File: src/rtl/hazard_pkg.sv
// Shared definitions for the pipeline hazard controller.
//   ST_RUN / ST_MC_WAIT : controller state encoding
//   REG_X0              : index of the hardwired-zero register
//   load_use_hazard()   : true when the ID instruction needs a load result still in EX
package hazard_pkg;

    localparam int unsigned REG_IDX_W = 5;

    localparam logic ST_RUN     = 1'b0;
    localparam logic ST_MC_WAIT = 1'b1;

    localparam logic [REG_IDX_W-1:0] REG_X0 = 5'd0;

    // A load targeting x0 never produces a value, so it cannot cause a hazard.
    function automatic logic load_use_hazard(
        input logic                 mem_read,
        input logic [REG_IDX_W-1:0] rd,
        input logic [REG_IDX_W-1:0] rs1,
        input logic                 use_rs1,
        input logic [REG_IDX_W-1:0] rs2,
        input logic                 use_rs2
    );
        return mem_read && (rd != REG_X0) &&
               ((use_rs1 && (rs1 == rd)) || (use_rs2 && (rs2 == rd)));
    endfunction

endpackage

File: src/rtl/pipeline_hazard_ctrl_sat_counter.sv
// Saturating up-counter used for the stall / flush performance counters.
//   clk, rst_n : clock and synchronous active-low reset
//   inc        : count this cycle
//   count      : current value, sticks at all-ones
module sat_counter #(
    parameter int unsigned W = 16
) (
    input  logic         clk,
    input  logic         rst_n,
    input  logic         inc,
    output logic [W-1:0] count
);

    always_ff @(posedge clk) begin
        if (!rst_n) begin
            count <= '0;
        end else if (inc && (count != '1)) begin
            count <= count + W'(1);
        end
    end

endmodule

File: src/rtl/pipeline_hazard_ctrl.sv
// Hazard and stall controller for the 5-stage RV32 pipeline.
// Decodes PC write / IF-ID hold and flush / ID-EX bubble / EX freeze from the
// current pipeline state, waits out multi-cycle operations with a timeout,
// and keeps saturating stall and redirect-flush counters.
//   inputs : id_rs1/id_rs2/id_use_rs1/id_use_rs2 (IF/ID sources), ex_rd,
//            ex_mem_read, ex_branch_taken, ex_mc_start (EX info), mc_done,
//            imem_ready
//   outputs: pc_write, stage1_rewrite, flush_if_id, bubble_id_ex, hold_ex
//            (combinational), mc_timeout, stall_cnt, flush_cnt (registered)
module pipeline_hazard_ctrl
    import hazard_pkg::*;
#(
    parameter int unsigned MC_TIMEOUT = 64,
    parameter int unsigned CNT_W      = 16
) (
    input  logic                 clk,
    input  logic                 rst_n,
    input  logic [REG_IDX_W-1:0] id_rs1,
    input  logic [REG_IDX_W-1:0] id_rs2,
    input  logic                 id_use_rs1,
    input  logic                 id_use_rs2,
    input  logic [REG_IDX_W-1:0] ex_rd,
    input  logic                 ex_mem_read,
    input  logic                 ex_branch_taken,
    input  logic                 ex_mc_start,
    input  logic                 mc_done,
    input  logic                 imem_ready,
    output logic                 pc_write,
    output logic                 stage1_rewrite,
    output logic                 flush_if_id,
    output logic                 bubble_id_ex,
    output logic                 hold_ex,
    output logic                 mc_timeout,
    output logic [CNT_W-1:0]     stall_cnt,
    output logic [CNT_W-1:0]     flush_cnt
);

    localparam int unsigned WCNT_W = $clog2(MC_TIMEOUT + 1);
    localparam logic [WCNT_W-1:0] WCNT_LAST = WCNT_W'(MC_TIMEOUT - 1);

    logic              r_state;
    logic              w_state_nxt;
    logic [WCNT_W-1:0] r_wcnt;
    logic [WCNT_W-1:0] w_wcnt_nxt;
    logic              r_mc_timeout;
    logic              w_timeout_set;
    logic              w_redirect;
    logic              w_hazard;

    assign w_hazard = load_use_hazard(ex_mem_read, ex_rd, id_rs1, id_use_rs1,
                                      id_rs2, id_use_rs2);

    // State, wait counter and sticky timeout flag.
    always_ff @(posedge clk) begin
        if (!rst_n) begin
            r_state      <= ST_RUN;
            r_wcnt       <= '0;
            r_mc_timeout <= 1'b0;
        end else begin
            r_state      <= w_state_nxt;
            r_wcnt       <= w_wcnt_nxt;
            r_mc_timeout <= r_mc_timeout | w_timeout_set;
        end
    end

    // Priority decoder and next-state logic.
    always_comb begin
        pc_write       = 1'b1;
        stage1_rewrite = 1'b0;
        flush_if_id    = 1'b0;
        bubble_id_ex   = 1'b0;
        hold_ex        = 1'b0;
        w_state_nxt    = r_state;
        w_wcnt_nxt     = r_wcnt;
        w_timeout_set  = 1'b0;
        w_redirect     = 1'b0;

        if (!rst_n) begin
            // Keep bubbles flowing into the pipe while reset is held.
            pc_write     = 1'b0;
            flush_if_id  = 1'b1;
            bubble_id_ex = 1'b1;
            w_state_nxt  = ST_RUN;
            w_wcnt_nxt   = '0;
        end else if (r_state == ST_RUN) begin
            if (ex_branch_taken) begin
                // Redirect wins over everything, including a pending mul/div.
                flush_if_id  = 1'b1;
                bubble_id_ex = 1'b1;
                w_redirect   = 1'b1;
            end else if (ex_mc_start) begin
                pc_write       = 1'b0;
                stage1_rewrite = 1'b1;
                hold_ex        = 1'b1;
                w_state_nxt    = ST_MC_WAIT;
                w_wcnt_nxt     = '0;
            end else if (w_hazard) begin
                pc_write       = 1'b0;
                stage1_rewrite = 1'b1;
                bubble_id_ex   = 1'b1;
            end else if (!imem_ready) begin
                pc_write    = 1'b0;
                flush_if_id = 1'b1;
            end
        end else begin
            // EX is frozen, so redirects, hazards and fetch status are moot.
            pc_write       = 1'b0;
            stage1_rewrite = 1'b1;
            hold_ex        = 1'b1;
            w_wcnt_nxt     = r_wcnt + WCNT_W'(1);
            if (mc_done) begin
                w_state_nxt = ST_RUN;
            end else if (r_wcnt == WCNT_LAST) begin
                w_state_nxt   = ST_RUN;
                w_timeout_set = 1'b1;
            end
        end
    end

    assign mc_timeout = r_mc_timeout;

    sat_counter #(.W(CNT_W)) u_stall_cnt (
        .clk   (clk),
        .rst_n (rst_n),
        .inc   (rst_n && !pc_write),
        .count (stall_cnt)
    );

    sat_counter #(.W(CNT_W)) u_flush_cnt (
        .clk   (clk),
        .rst_n (rst_n),
        .inc   (w_redirect),
        .count (flush_cnt)
    );

endmodule

File: config.mk
export PLATFORM = ihp-sg13g2
export DESIGN_NAME = pipeline_hazard_ctrl
export DESIGN_NICKNAME = d
export VERILOG_FILES = /design/src/rtl/hazard_pkg.sv /design/src/rtl/pipeline_hazard_ctrl_sat_counter.sv /design/src/rtl/pipeline_hazard_ctrl.sv
export SDC_FILE = /design/constraint.sdc
export NUM_CORES = 1
export LEC_CHECK = 0
export BUFFER_PORTS_ARGS = -buffer_cell sg13g2_buf_2
export CAP_MARGIN = 20
export CORE_MARGIN = 20
export CORE_UTILIZATION = 40
export CTS_BUF_LIST = sg13g2_buf_16
export CTS_CLUSTER_DIAMETER = 30
export CTS_CLUSTER_SIZE = 7
export DETAILED_ROUTE_END_ITERATION = 6
export PLACE_DENSITY = 0.61
export SYNTH_ARGS = -nofsm -noshare
export SYNTH_HDL_FRONTEND = slang
export SYNTH_SLANG_ARGS = --single-unit
File: constraint.sdc
create_clock -name clk -period 3.7 [get_ports clk]
set_input_delay 0.185 -clock clk [delete_from_list [all_inputs] [get_ports clk]]
set_output_delay 0.185 -clock clk [all_outputs]
set_load 0.05 [all_outputs]
==> results of run 1 <==
==> synth_stat cells, drive strengths merged <==
cell | count | area share
and4 | 3 | 0.010
inv | 21 | 0.027
buf | 8 | 0.017
nand3b | 2 | 0.0059
nand4 | 13 | 0.033
nand3 | 18 | 0.038
or2 | 1 | 0.0021
o21ai | 19 | 0.040
mux2 | 2 | 0.0085
nor4 | 5 | 0.013
dfrbpq | 41 | 0.47
and2 | 17 | 0.036
and3 | 3 | 0.0089
nor2 | 31 | 0.054
a22oi | 1 | 0.0025
or4 | 1 | 0.0034
nor2b | 2 | 0.0042
a21o | 12 | 0.036
nand2b | 3 | 0.0064
tiehi | 1 | 0.0017
nand2 | 16 | 0.027
xnor2 | 7 | 0.024
a21oi | 24 | 0.052
nor3 | 7 | 0.015
xor2 | 19 | 0.065
==> area by class of cell <==
type                       instances  area (um^2)  share of cell area
sequential                        41         2010               0.362
multi-input combinational        206         2070               0.373
clock buffer                       9          408              0.0735
timing repair buffer              70          619               0.111
tie                               41          298              0.0536
inverter                          21          114              0.0206
clock inverter                     7         38.1             0.00686
==> power breakdown <==
group	internal [mW]	switching, mW	total, mW
Combinational	0.0232	0.0459	0.0691
Clock	0.359	0.147	0.506
Sequential	0.608	0.00390	0.612
==> final timing paths <==
path	startpoint	slack, ns	end	cells past startpoint
worst max register to register	u_stall_cnt.count[0]$_SDFFE_PN0P_	2.21	u_stall_cnt.count[10]$_SDFFE_PN0P_	6
worst min-delay path	rst_n	0.23	u_flush_cnt.count[13]$_SDFFE_PN0P_	2
worst max-delay path	ex_rd[0]	2.20	pc_write	8
worst min register to register	mc_timeout$_SDFF_PN0_	0.28	mc_timeout$_SDFF_PN0_	2
==> through the flow <==
| stage | utilization | instances | area, um^2 | total power, mW |
|---|---|---|---|---|
| after floorplan | - | 317 | 4560 | 0.660 |
| after global routing | 0.550 | 395 | 5560 | 1.22 |
| final | 0.550 | 395 | 5560 | 1.19 |
| after CTS | 0.550 | 395 | 5560 | 1.20 |
| after global placement | 0.506 | 379 | 5110 | 0.685 |
| after detailed placement | 0.506 | 379 | 5110 | 0.685 |
==> state kept, by name, indices dropped and copies added (netlist names) <==
| register | cells |
|---|---|
| mc_timeout | 1 |
| u_stall_cnt.count | 16 |
| r_state | 1 |
| u_flush_cnt.count | 16 |
| r_wcnt | 7 |
==> per-layer routing <==
| layer | part of all wire | GRT usage | vias up |
|---|---|---|---|
| Metal2 | 0.55 | 0.141 | 868 |
| Metal3 | 0.43 | 0.0858 | 21 |
| Metal1 | - | - | 1171 |
| Metal4 | 0.019 | 0 | 0 |
| Metal5 | 0 | 0 | - |
==> critical path: stages <==
cell	delay [ns]
buf_2	0.07
xor2_1	0.10
nor4_1	0.20
a22oi_1	0.26
nand2b_1	0.20
a21oi_1	0.10
nor3_1	0.05
buf_2	0.15
==> kinds of logic after synthesis <==
group	count (synthesis)	synth area share
AOI/OAI and AO/OA	56	0.131
other	1	0.00170
buffers and inverters	29	0.0433
DFF	41	0.470
muxes	2	0.00850
xor gates and xnor gates	26	0.0884
and+or+nand+nor	122	0.257
==> key figures, run 1 <==
Detailed routing
  – Routed length per instance: between 20 and 25 um
  – DR DRC count: 0
  – Via count: 2,060
  – Metal3 WL: ~3.5 mm
  – Wire length on Metal2: between 4 and 5 mm
  – Final ANT Viol Nets: 0
  – DR WL Metal4: approximately 150 um
  – First-pass DRT Iterations: 4
  – Post-DR vias/cell: around 5.2
  – Initial DRC Count: roughly 120
  – Drt total wl: roughly 8.1 mm

STA
  – Hold_ws: 0.227 ns
  – Final TNS setup: 0 ns
  – PnR worst setup slack: between 2 and 2.5 ns
  – Slew headroom: 0.859
  – Slew Limit Fails: 0
  – Period utilisation layout: 0.405
  – FMAX: approximately 670 MHz
  – Crit path time final: 1.50 ns
  – Final hold vios: 0
  – Slew @ Worst Pin: ~0.35 ns
  – Setup violators final: 0
  – Clock Skews: around 0.0034 ns
  – Max-fanout violation count: 0
  – RSZ-0062 raised after global routing: false

Synth
  – Avg Cell Area, Syn: between 15 and 20 um^2
  – Yosys warning count: 1
  – Post-synthesis register bit count: a little over 40
  – Post-synthesis cell count: ~280
  – Yosys cell types: 29
  – Register area share after synthesis: 0.470
  – Post-Synthesis Cell Area: ~0.0043 mm^2

Floorplanning
  – DIE AREA: between 0.02 and 0.025 mm^2
  – Ports: 62
  – Tap cells: 0
  – Core Footprint: 0.0101 mm^2
  – Die Wd: 143 um
  – Die Y-Extent: around 140 um
  – # rows: 26
  – Initial core utilization: 0.423

Finish
  – Most common cell after layout, fill and taps aside: buf_2
  – Syn-to-layout area delta: 30.1%
  – Commonest non-fill, non-tap cells in the layout: 61 x buf_2, 41 x dfrbpq_1, 41 x tiehi, 30 x nor2_1, 28 x inv_1
  – Layout filler cell count: 597
  – ANT cells: 0
  – Nets: about 410
  – Share of cells above drive strength 1: 0.182

Place
  – Port bufs: 61
  – Pre-CTS setup slack: between 2 and 2.5 ns
  – Final HPWL DP: between 6 and 7 mm
  – Routability Congestion: approximately 0.5

Power and ir drop
  – Worst vdd ir: 0.00381 V
  – Leak: 306 nW
  – Cell Pwr Density: 214 mW/mm^2

Clocking
  – Clk sinks: just over 40
  – Post CTS Setup Buffer Count: 0
  – Skew-Pair Late Insertion Delay: about 0.16 ns
  – Post-CTS sizing: 0
  – Cts hold-fix bufs: 0
  – Root Buffer: buf_16
  – Worst-path clk slew: 0.02 ns
  – CTS max path bufs: 2
  – Htree depth: 3
  – TritonCTS clock tree: built
  – CTS Buf Count: 9

GRT
  – GRT Residual Overflow: 0
  – Maximum number of pins on one net before global-route repair: 9
  – Initial antenna violation count: 0
  – Vias in the first global route: ~2,100
  – Gr usage total: 0.0551
  – First-pass GRT wire length: 12.7 mm

Setup path
  – Setup crit end kind: output pin
  – Critical Path RT: roughly 3.5 ns
  – CP Class: input pin to output pin
  – Critical Path Source Type: input pin
  – Worst EP arrival: about 1.3 ns
  – Crit path max fanout: 7

Job
  – Max Cap Viol: 0

Worst hold path
  – Worst hold path class: input pin to flop

Run status
  – Status: finished, final reports clean
No activity file was read; power rests on OpenSTA's default activity.
==> run 2, diff against run 1 <==
clock period = 1.52 ns   (was 3.7 ns; I/O delays follow)
==> run 2 against run 1 <==
Effect of this change: clock power increased by 150%; via count is 2.4% higher; final area rose by 1.0%; clock skew shrank 0.0025 ns; sequential share of layout area is 0.37 points lower; worst hold slack worse by 0.10 ns; critical path type is now flop to flop; largest power group unchanged; highest routed layer unchanged.
==> key figures, run 2 (same netlist as run 1, synthesis figures left out) <==
Clocking
  – Htree depth: 3 (unchanged)
  – CTS max path bufs: 2 (unchanged)
  – Post CTS Setup Buffer Count: 0 (unchanged)
  – Root Buffer: buf_16
  – CTS Buf Count: 9 (unchanged)
  – TritonCTS clock tree: built
  – Post-CTS sizing: 0 (unchanged)
  – Skew-Pair Late Insertion Delay: 0.16 ns (about the same)
  – Clk sinks: 41 (unchanged)
  – Worst-path clk slew: 0.02 ns (about the same)
  – Cts hold-fix bufs: 0 (unchanged)

Detailed routing
  – Metal3 WL: 3.59 mm (+2.8%)
  – Routed length per instance: 20.9 um (+1.8%)
  – Drt total wl: 8.42 mm (+3.8%)
  – Final ANT Viol Nets: 0 (unchanged)
  – DR DRC count: 0 (unchanged)
  – Initial DRC Count: 73 (-41%)
  – First-pass DRT Iterations: 4 (unchanged)
  – Via count: 2,109 (+2.4%)
  – Wire length on Metal2: 4.78 mm (+7.3%)
  – Post-DR vias/cell: 5.23 (+0.35%)
  – DR WL Metal4: 43 um (-72%)

Finish
  – Largest regs: u_flush_cnt.count x16, u_stall_cnt.count x16, r_wcnt x7
  – Commonest non-fill, non-tap cells in the layout: 61 x buf_2, 41 x dfrbpq_1, 41 x tiehi, 30 x nor2_1, 28 x inv_1
  – ANT cells: 0 (unchanged)
  – Register Area: 0.00201 mm^2 (unchanged)
  – Multi-input gate area: 0.00207 mm^2 (unchanged)
  – Syn-to-layout area delta: 31.4%
  – Final core utilization: 0.556 (+0.00575)
  – Share of cells above drive strength 1: 0.179 (-0.00362)
  – Most common cell after layout, fill and taps aside: buf_2
  – Layout filler cell count: 574 (-3.9%)
  – Nets: 422 (+1.9%)

Floorplanning
  – DIE AREA: 0.0205 mm^2 (unchanged)
  – Core Footprint: 0.0101 mm^2 (unchanged)
  – # rows: 26 (unchanged)
  – Tap cells: 0 (unchanged)
  – Ports: 62 (unchanged)
  – Die Wd: 143 um (unchanged)
  – Initial core utilization: 0.423 (unchanged)
  – Die Y-Extent: 143 um (unchanged)

GRT
  – GRT Residual Overflow: 0 (unchanged)
  – Vias in the first global route: 2,090 (+1.6%)
  – Maximum number of pins on one net before global-route repair: 9 (unchanged)
  – Initial antenna violation count: 0 (unchanged)
  – Gr usage total: 0.0571 (+0.00190)
  – First-pass GRT wire length: 13.0 mm (+2.1%)

Place
  – Port bufs: 61 (unchanged)
  – Routability Congestion: 0.501 (-0.12%)
  – Final HPWL DP: 6.68 mm (+3.1%)

STA
  – RSZ-0062 raised after global routing: false
  – Setup violators final: 0 (unchanged)
  – Slew headroom: 0.857 (-0.00251)
  – Clock Skews: 0.000892 ns (-0.00250 ns)
  – Max-fanout violation count: 0 (unchanged)
  – Period utilisation layout: 0.916
  – Slew Limit Fails: 0 (unchanged)
  – Final hold vios: 0 (unchanged)
  – Final TNS setup: 0 ns (unchanged)
  – FMAX: between 700 and 800 MHz
  – Crit path time final: about 1.4 ns
  – Slew @ Worst Pin: 0.360 ns (+0.00631 ns)

Power and ir drop
  – Overall Power: 2.90 mW (+140%)
  – Cell Pwr Density: 516 mW/mm^2 (+140%)
  – Leak: 309 nW (+0.81%)
  – Worst vdd ir: 0.00950 V (+150%)

Job
  – Max Cap Viol: 0 (unchanged)

Setup path
  – Crit path max fanout: 7 (unchanged)
  – CP Class: flop to flop
  – Critical Path RT: 1.55 ns (-1.96 ns)
  – Setup crit end kind: flop
  – Critical Path Source Type: flop
  – Worst EP arrival: 1.42 ns (+0.11 ns)

Worst hold path
  – Worst hold path class: input pin to flop

Run status
  – Status: finished, final reports clean
[run 2: cell count changes in the layout (fill, tap and decap cells not counted), sizes merged]
| cell | change |
|---|---|
| buf | +8 |
[run 2: metrics by stage]
stage          instance area, um^2  setup WS [ns]  hold slack [ns]  std cells
4_1_cts                       5610          0.123            0.112        403
5_1_grt                       5610        0.00851            0.149        403
2_1_floorplan                 4560         0.0426            0.220        317
3_5_place_dp                  5170          0.131            0.278        387
3_3_place_gp                  5170          0.165            0.275        387
6_report                      5610          0.127            0.123        403
[run 2: layer usage]
layer	up-vias	global-route usage	share of wire
Metal1	1186	-	-
Metal2	911	0.150	0.57
Metal3	12	0.0862	0.43
Metal4	0	0	0.0051
Metal5	-	0	0
[run 2: where the power goes]
group	internal (mW)	switching (mW)	total [mW]
Clock	0.873	0.362	1.24
Sequential	1.48	0.00808	1.49
Combinational	0.0591	0.115	0.174
Total	2.41	0.485	2.90
[run 2: worst paths after layout]
kind	startpoint	to	slack, ns	cells after the start
setup / recovery	u_stall_cnt.count[2]$_SDFFE_PN0P_	u_stall_cnt.count[7]$_SDFFE_PN0P_	0.13	7
hold / removal	mc_done	r_state$_SDFF_PN0_	0.12	4
setup reg to reg	u_stall_cnt.count[2]$_SDFFE_PN0P_	u_stall_cnt.count[7]$_SDFFE_PN0P_	0.13	7
hold reg to reg	mc_timeout$_SDFF_PN0_	mc_timeout$_SDFF_PN0_	0.28	2
[run 2: critical path: stages (launching register included)]
cell,delay [ns]
dfrbpq_1,0.22
nand4_1,0.20
or4_1,0.33
nand4_1,0.09
o21ai_1,0.06
buf_1,0.15
a21o_1,0.14
a21oi_1,0.07
[run 2: cell type report]
cell class / instances / area share
Multi-Input combinational cell: 206 / 0.369
Sequential cell: 41 / 0.358
Timing Repair Buffer: 78 / 0.121
Clock buffer: 9 / 0.0727
Tie cell: 41 / 0.0530
Inverter: 21 / 0.0204
Clock inverter: 7 / 0.00679
==> run 3, diff against run 2 <==
ABC_AREA = 1   (was unset)
GPL_ROUTABILITY_DRIVEN = 0   (was unset)
PLACE_DENSITY = 0.6   (was 0.61)
==> run 3 against run 2 <==
Effect of this change: the run now ends with negative setup slack unresolved; utilization is 7.6 points higher; combinational power increased by 95%; first-iteration DRC count rose by 97%; maximum frequency decreased by 14%; setup slack worse by 0.23 ns.
==> key figures, run 3 <==
Synth
  – Most frequent cells after synthesis: 53 x nor2_1, 45 x nand2_1, 41 x dfrbpq_1
  – Mux share of post-synthesis cell area: 0 (-0.00850)
  – Main synth FF type: dfrbpq_1
  – Xor/xnor cell area share of the yosys netlist: 0.0525 (-0.0359)
  – Yosys cell types: 25 (-14%)
  – Post-synthesis register bit count: 41 (unchanged)
  – Compound-cell area share of the yosys netlist: 0.0996 (-0.0312)
  – Post-Synthesis Cell Area: 0.00443 mm^2 (+3.6%)
  – Largest family of logic cells by synthesized area: simple AND/OR/NAND/NOR gates
  – Register area share after synthesis: 0.454 (-0.0164)
  – Top cell type's share of synthesized area: 0.454 (-0.0164)
  – Post-synthesis cell count: 323 (+17%)
  – Avg Cell Area, Syn: 13.7 um^2 (-11%)
  – Simple-gate share of the synthesized area: 0.326 (+0.0685)
  – Top cell type by total area after synthesis: dfrbpq_1
  – Most numerous cell in the Yosys netlist: nor2_1
  – Synth area leaders: dfrbpq_1 45%, nor2_1 8.7%, nand2_1 7.4%, nand3_1 7.2%, a21oi_1 5.5%
  – Yosys warning count: 1 (unchanged)

Finish
  – Final Non-Filler Cells: 541 (+34%)
  – Syn-to-layout area delta: 52.6%
  – Post-route cell area: 0.00675 mm^2 (+20%)
  – Nets: 560 (+33%)
  – Commonest non-fill, non-tap cells in the layout: 100 x buf_1, 66 x buf_2, 43 x inv_1, 41 x tiehi, 37 x nor2_1
  – Most common cell after layout, fill and taps aside: buf_1
  – Share of cells above drive strength 1: 0.270 (+0.0912)
  – Layout filler cell count: 588 (+2.4%)
  – Largest regs: u_flush_cnt.count x16, u_stall_cnt.count x16, r_wcnt x7
  – ANT cells: 0 (unchanged)

Clocking
  – CTS max path bufs: 2 (unchanged)
  – Clk sinks: 41 (unchanged)
  – Htree depth: 3 (unchanged)
  – Root Buffer: buf_16
  – TritonCTS clock tree: built
  – Skew-Pair Late Insertion Delay: 0.16 ns (about the same)
  – Worst-path clk slew: 0.02 ns (about the same)
  – CTS Buf Count: 9 (unchanged)
  – Cts hold-fix bufs: 0 (unchanged)

Job
  – Max Cap Viol: 0 (unchanged)

Detailed routing
  – Via count: 2,689 (+28%)
  – Post-DR vias/cell: 4.97 (-5.0%)
  – DR DRC count: 0 (unchanged)
  – Routed length per instance: 19.3 um (-7.8%)
  – First-pass DRT Iterations: 4 (unchanged)
  – Final ANT Viol Nets: 0 (unchanged)
  – Initial DRC Count: 144 (+97%)
  – Drt total wl: 10.4 mm (+24%)

Setup path
  – Worst EP arrival: 1.68 ns (+0.26 ns)
  – Critical Path RT: 1.57 ns (+0.02 ns)
  – Depth of the most critical reg-to-reg path: 16 (+9)
  – CP max stage delay: 0.18 ns (-0.15 ns)
  – CP Class: flop to flop
  – Buffers plus inverters on the worst setup path: 1 (unchanged)
  – Worst R2R End: u_flush_cnt.count[1]$_SDFFE_PN0P_
  – Worst path cell trace: nand2_2 > nor2_2 > nand2_2 > nor2b_2 > nand2_2 > nor2b_2 > nand2_2 > nor2_2 > nand3_1 > nor3_2 > nand3_1 > buf_4 > nand2_2 > nor2_2 > nor2_2 > nor2_1
  – Crit path max fanout: 8 (+1)
  – Worst reg2reg path startpoint: u_flush_cnt.count[1]$_SDFFE_PN0P_
  – R2r setup slk: -0.11 ns (-0.23 ns)
  – Slowest cell on the critical path: dfrbpq_2
  – CP delay by family, top: simple AND/OR/NAND/NOR gates
  – Setup crit end kind: flop
  – Worst path most repeated cell: nand2_2
  – Critical Path Source Type: flop

Worst hold path
  – Worst hold path class: input pin to flop
  – Hold path start: mc_done
  – Worst Hold End: r_state$_SDFF_PN0_
  – Hold depth: 2 (-2)

STA
  – Period utilisation layout: 1.07 (+0.155)
  – Slew headroom: 0.876 (+0.0199)
  – Clock Skews: 0.00530 ns (+0.00441 ns)
  – Slew @ Worst Pin: 0.310 ns (-0.0500 ns)
  – Final hold vios: 0 (unchanged)
  – RSZ-0062 raised after global routing: true
  – Setup violators final: 18 (+18)
  – FMAX: 614 MHz (-14%)
  – Slew Limit Fails: 0 (unchanged)
  – PnR worst setup slack: -0.108 ns (-0.235 ns)
  – Max-fanout violation count: 0 (unchanged)
  – Crit path time final: 1.63 ns (+0.235 ns)

GRT
  – Gr usage total: 0.0674 (+0.0104)
  – Initial antenna violation count: 0 (unchanged)
  – First-pass GRT wire length: 16.2 mm (+25%)
  – Vias in the first global route: 2,674 (+28%)
  – Maximum number of pins on one net before global-route repair: 9 (unchanged)
  – GRT Residual Overflow: 0 (unchanged)

Floorplanning
  – DIE AREA: 0.0211 mm^2 (+2.6%)
  – # rows: 27 (+3.8%)
  – Tap cells: 0 (unchanged)
  – Initial core utilization: 0.414 (-0.00870)
  – Die Y-Extent: 145 um (+1.3%)
  – Die Wd: 145 um (+1.3%)
  – Core Footprint: 0.0107 mm^2 (+5.8%)
  – Ports: 62 (unchanged)

Run status
  – Status: complete, but fails checks
  – Violated checks: negative setup slack

Power and ir drop
  – Worst vdd ir: 0.00653 V (-31%)
  – Overall Power: 3.12 mW (+7.6%)
  – Cell Pwr Density: 461 mW/mm^2 (-11%)
  – Leak: 281 nW (-9.1%)

Place
  – Post-Place Cell Area: 0.00566 mm^2 (+9.6%)
  – Final HPWL DP: 7.36 mm (+10%)
  – Port bufs: 61 (unchanged)
  – Placed cell count: 466 (+20%)
## run 3: cell count changes in the layout (fill, tap and decap cells not counted), moves of 15 or more
cell     previous run  this run
nor2_2              1        17
xor2_1             19         4
nand3_1            18        35
and2_1             17         1
nand2_2             0        19
inv_1              28        43
buf_1              17       100
## run 3: timing repair
| item | CTS | global route |
|---|---|---|
| setup buffers | 43 | 20 |
| endpoints found under the setup margin | 25 | 30 |
| resized for setup | 18 | 27 |
| pin swaps | 9 | 15 |
| cloned | 0 | 0 |
## run 3: kinds of logic (layout without fill, tap and decap cells)
logic type	count (synthesis)	after routing
and+or+nand+nor	173	173
other	1	41
DFF	41	41
AOI/OAI and AO/OA	45	45
xor gates and xnor gates	16	16
buffers and inverters	47	225
## run 3: metal layers
metal,global-route usage,wire [um]
Metal3,0.107,4600
Metal2,0.170,5580
Metal5,0,0
Metal4,0,242
## run 3: metrics by stage
stage | utilization | hold slack, ns | setup TNS, ns | setup slack [ns]
after floorplan | - | 0.152 | -4.52 | -0.196
after global placement | 0.530 | 0.235 | -0.373 | -0.0438
after detailed placement | 0.530 | 0.233 | -1.09 | -0.0958
after CTS | 0.611 | 0.0565 | -0.197 | -0.0270
after global routing | 0.632 | 0.0749 | -4.74 | -0.224
final | 0.632 | 0.0621 | -1.28 | -0.108
## run 3: worst max-delay path by stage
stage,to,depth (start not counted),start,slack [ns]
after floorplan,u_stall_cnt.count[9]$_SDFFE_PN0P_,11,u_stall_cnt.count[1]$_SDFFE_PN0P_,-0.20
after global placement,u_stall_cnt.count[3]$_SDFFE_PN0P_,11,u_stall_cnt.count[1]$_SDFFE_PN0P_,-0.04
after detailed placement,u_flush_cnt.count[0]$_SDFFE_PN0P_,14,u_flush_cnt.count[0]$_SDFFE_PN0P_,-0.1
after CTS,u_flush_cnt.count[4]$_SDFFE_PN0P_,16,u_flush_cnt.count[0]$_SDFFE_PN0P_,-0.03
after global routing,u_flush_cnt.count[0]$_SDFFE_PN0P_,15,u_flush_cnt.count[1]$_SDFFE_PN0P_,-0.22
final,u_flush_cnt.count[1]$_SDFFE_PN0P_,16,u_flush_cnt.count[1]$_SDFFE_PN0P_,-0.11
## run 3: layout make-up
type,instances,area [um^2],area share
sequential,41,2020,0.299
timing repair buffer,172,1470,0.218
inverter,37,203,0.0301
multi-input combinational,234,2320,0.343
clock inverter,7,38.1,0.00564
tie,41,298,0.0441
clock buffer,9,408,0.0605
## run 3: worst register-to-register path, stage delays in order, from the launching register on
cell and delay, ns:
dfrbpq_2 0.18, nand2_2 0.06, nor2_2 0.08, nand2_2 0.08
nor2b_2 0.07, nand2_2 0.07, nor2b_2 0.08, nand2_2 0.06
nor2_2 0.07, nand3_1 0.14, nor3_2 0.13, nand3_1 0.09
buf_4 0.12, nand2_2 0.11, nor2_2 0.08, nor2_2 0.06
nor2_1 0.03
## run 3: where the power goes
group | internal [mW] | switching, mW | total [mW]
clock | 0.873 | 0.377 | 1.25
sequential | 1.51 | 0.0169 | 1.53
combinational | 0.122 | 0.216 | 0.339
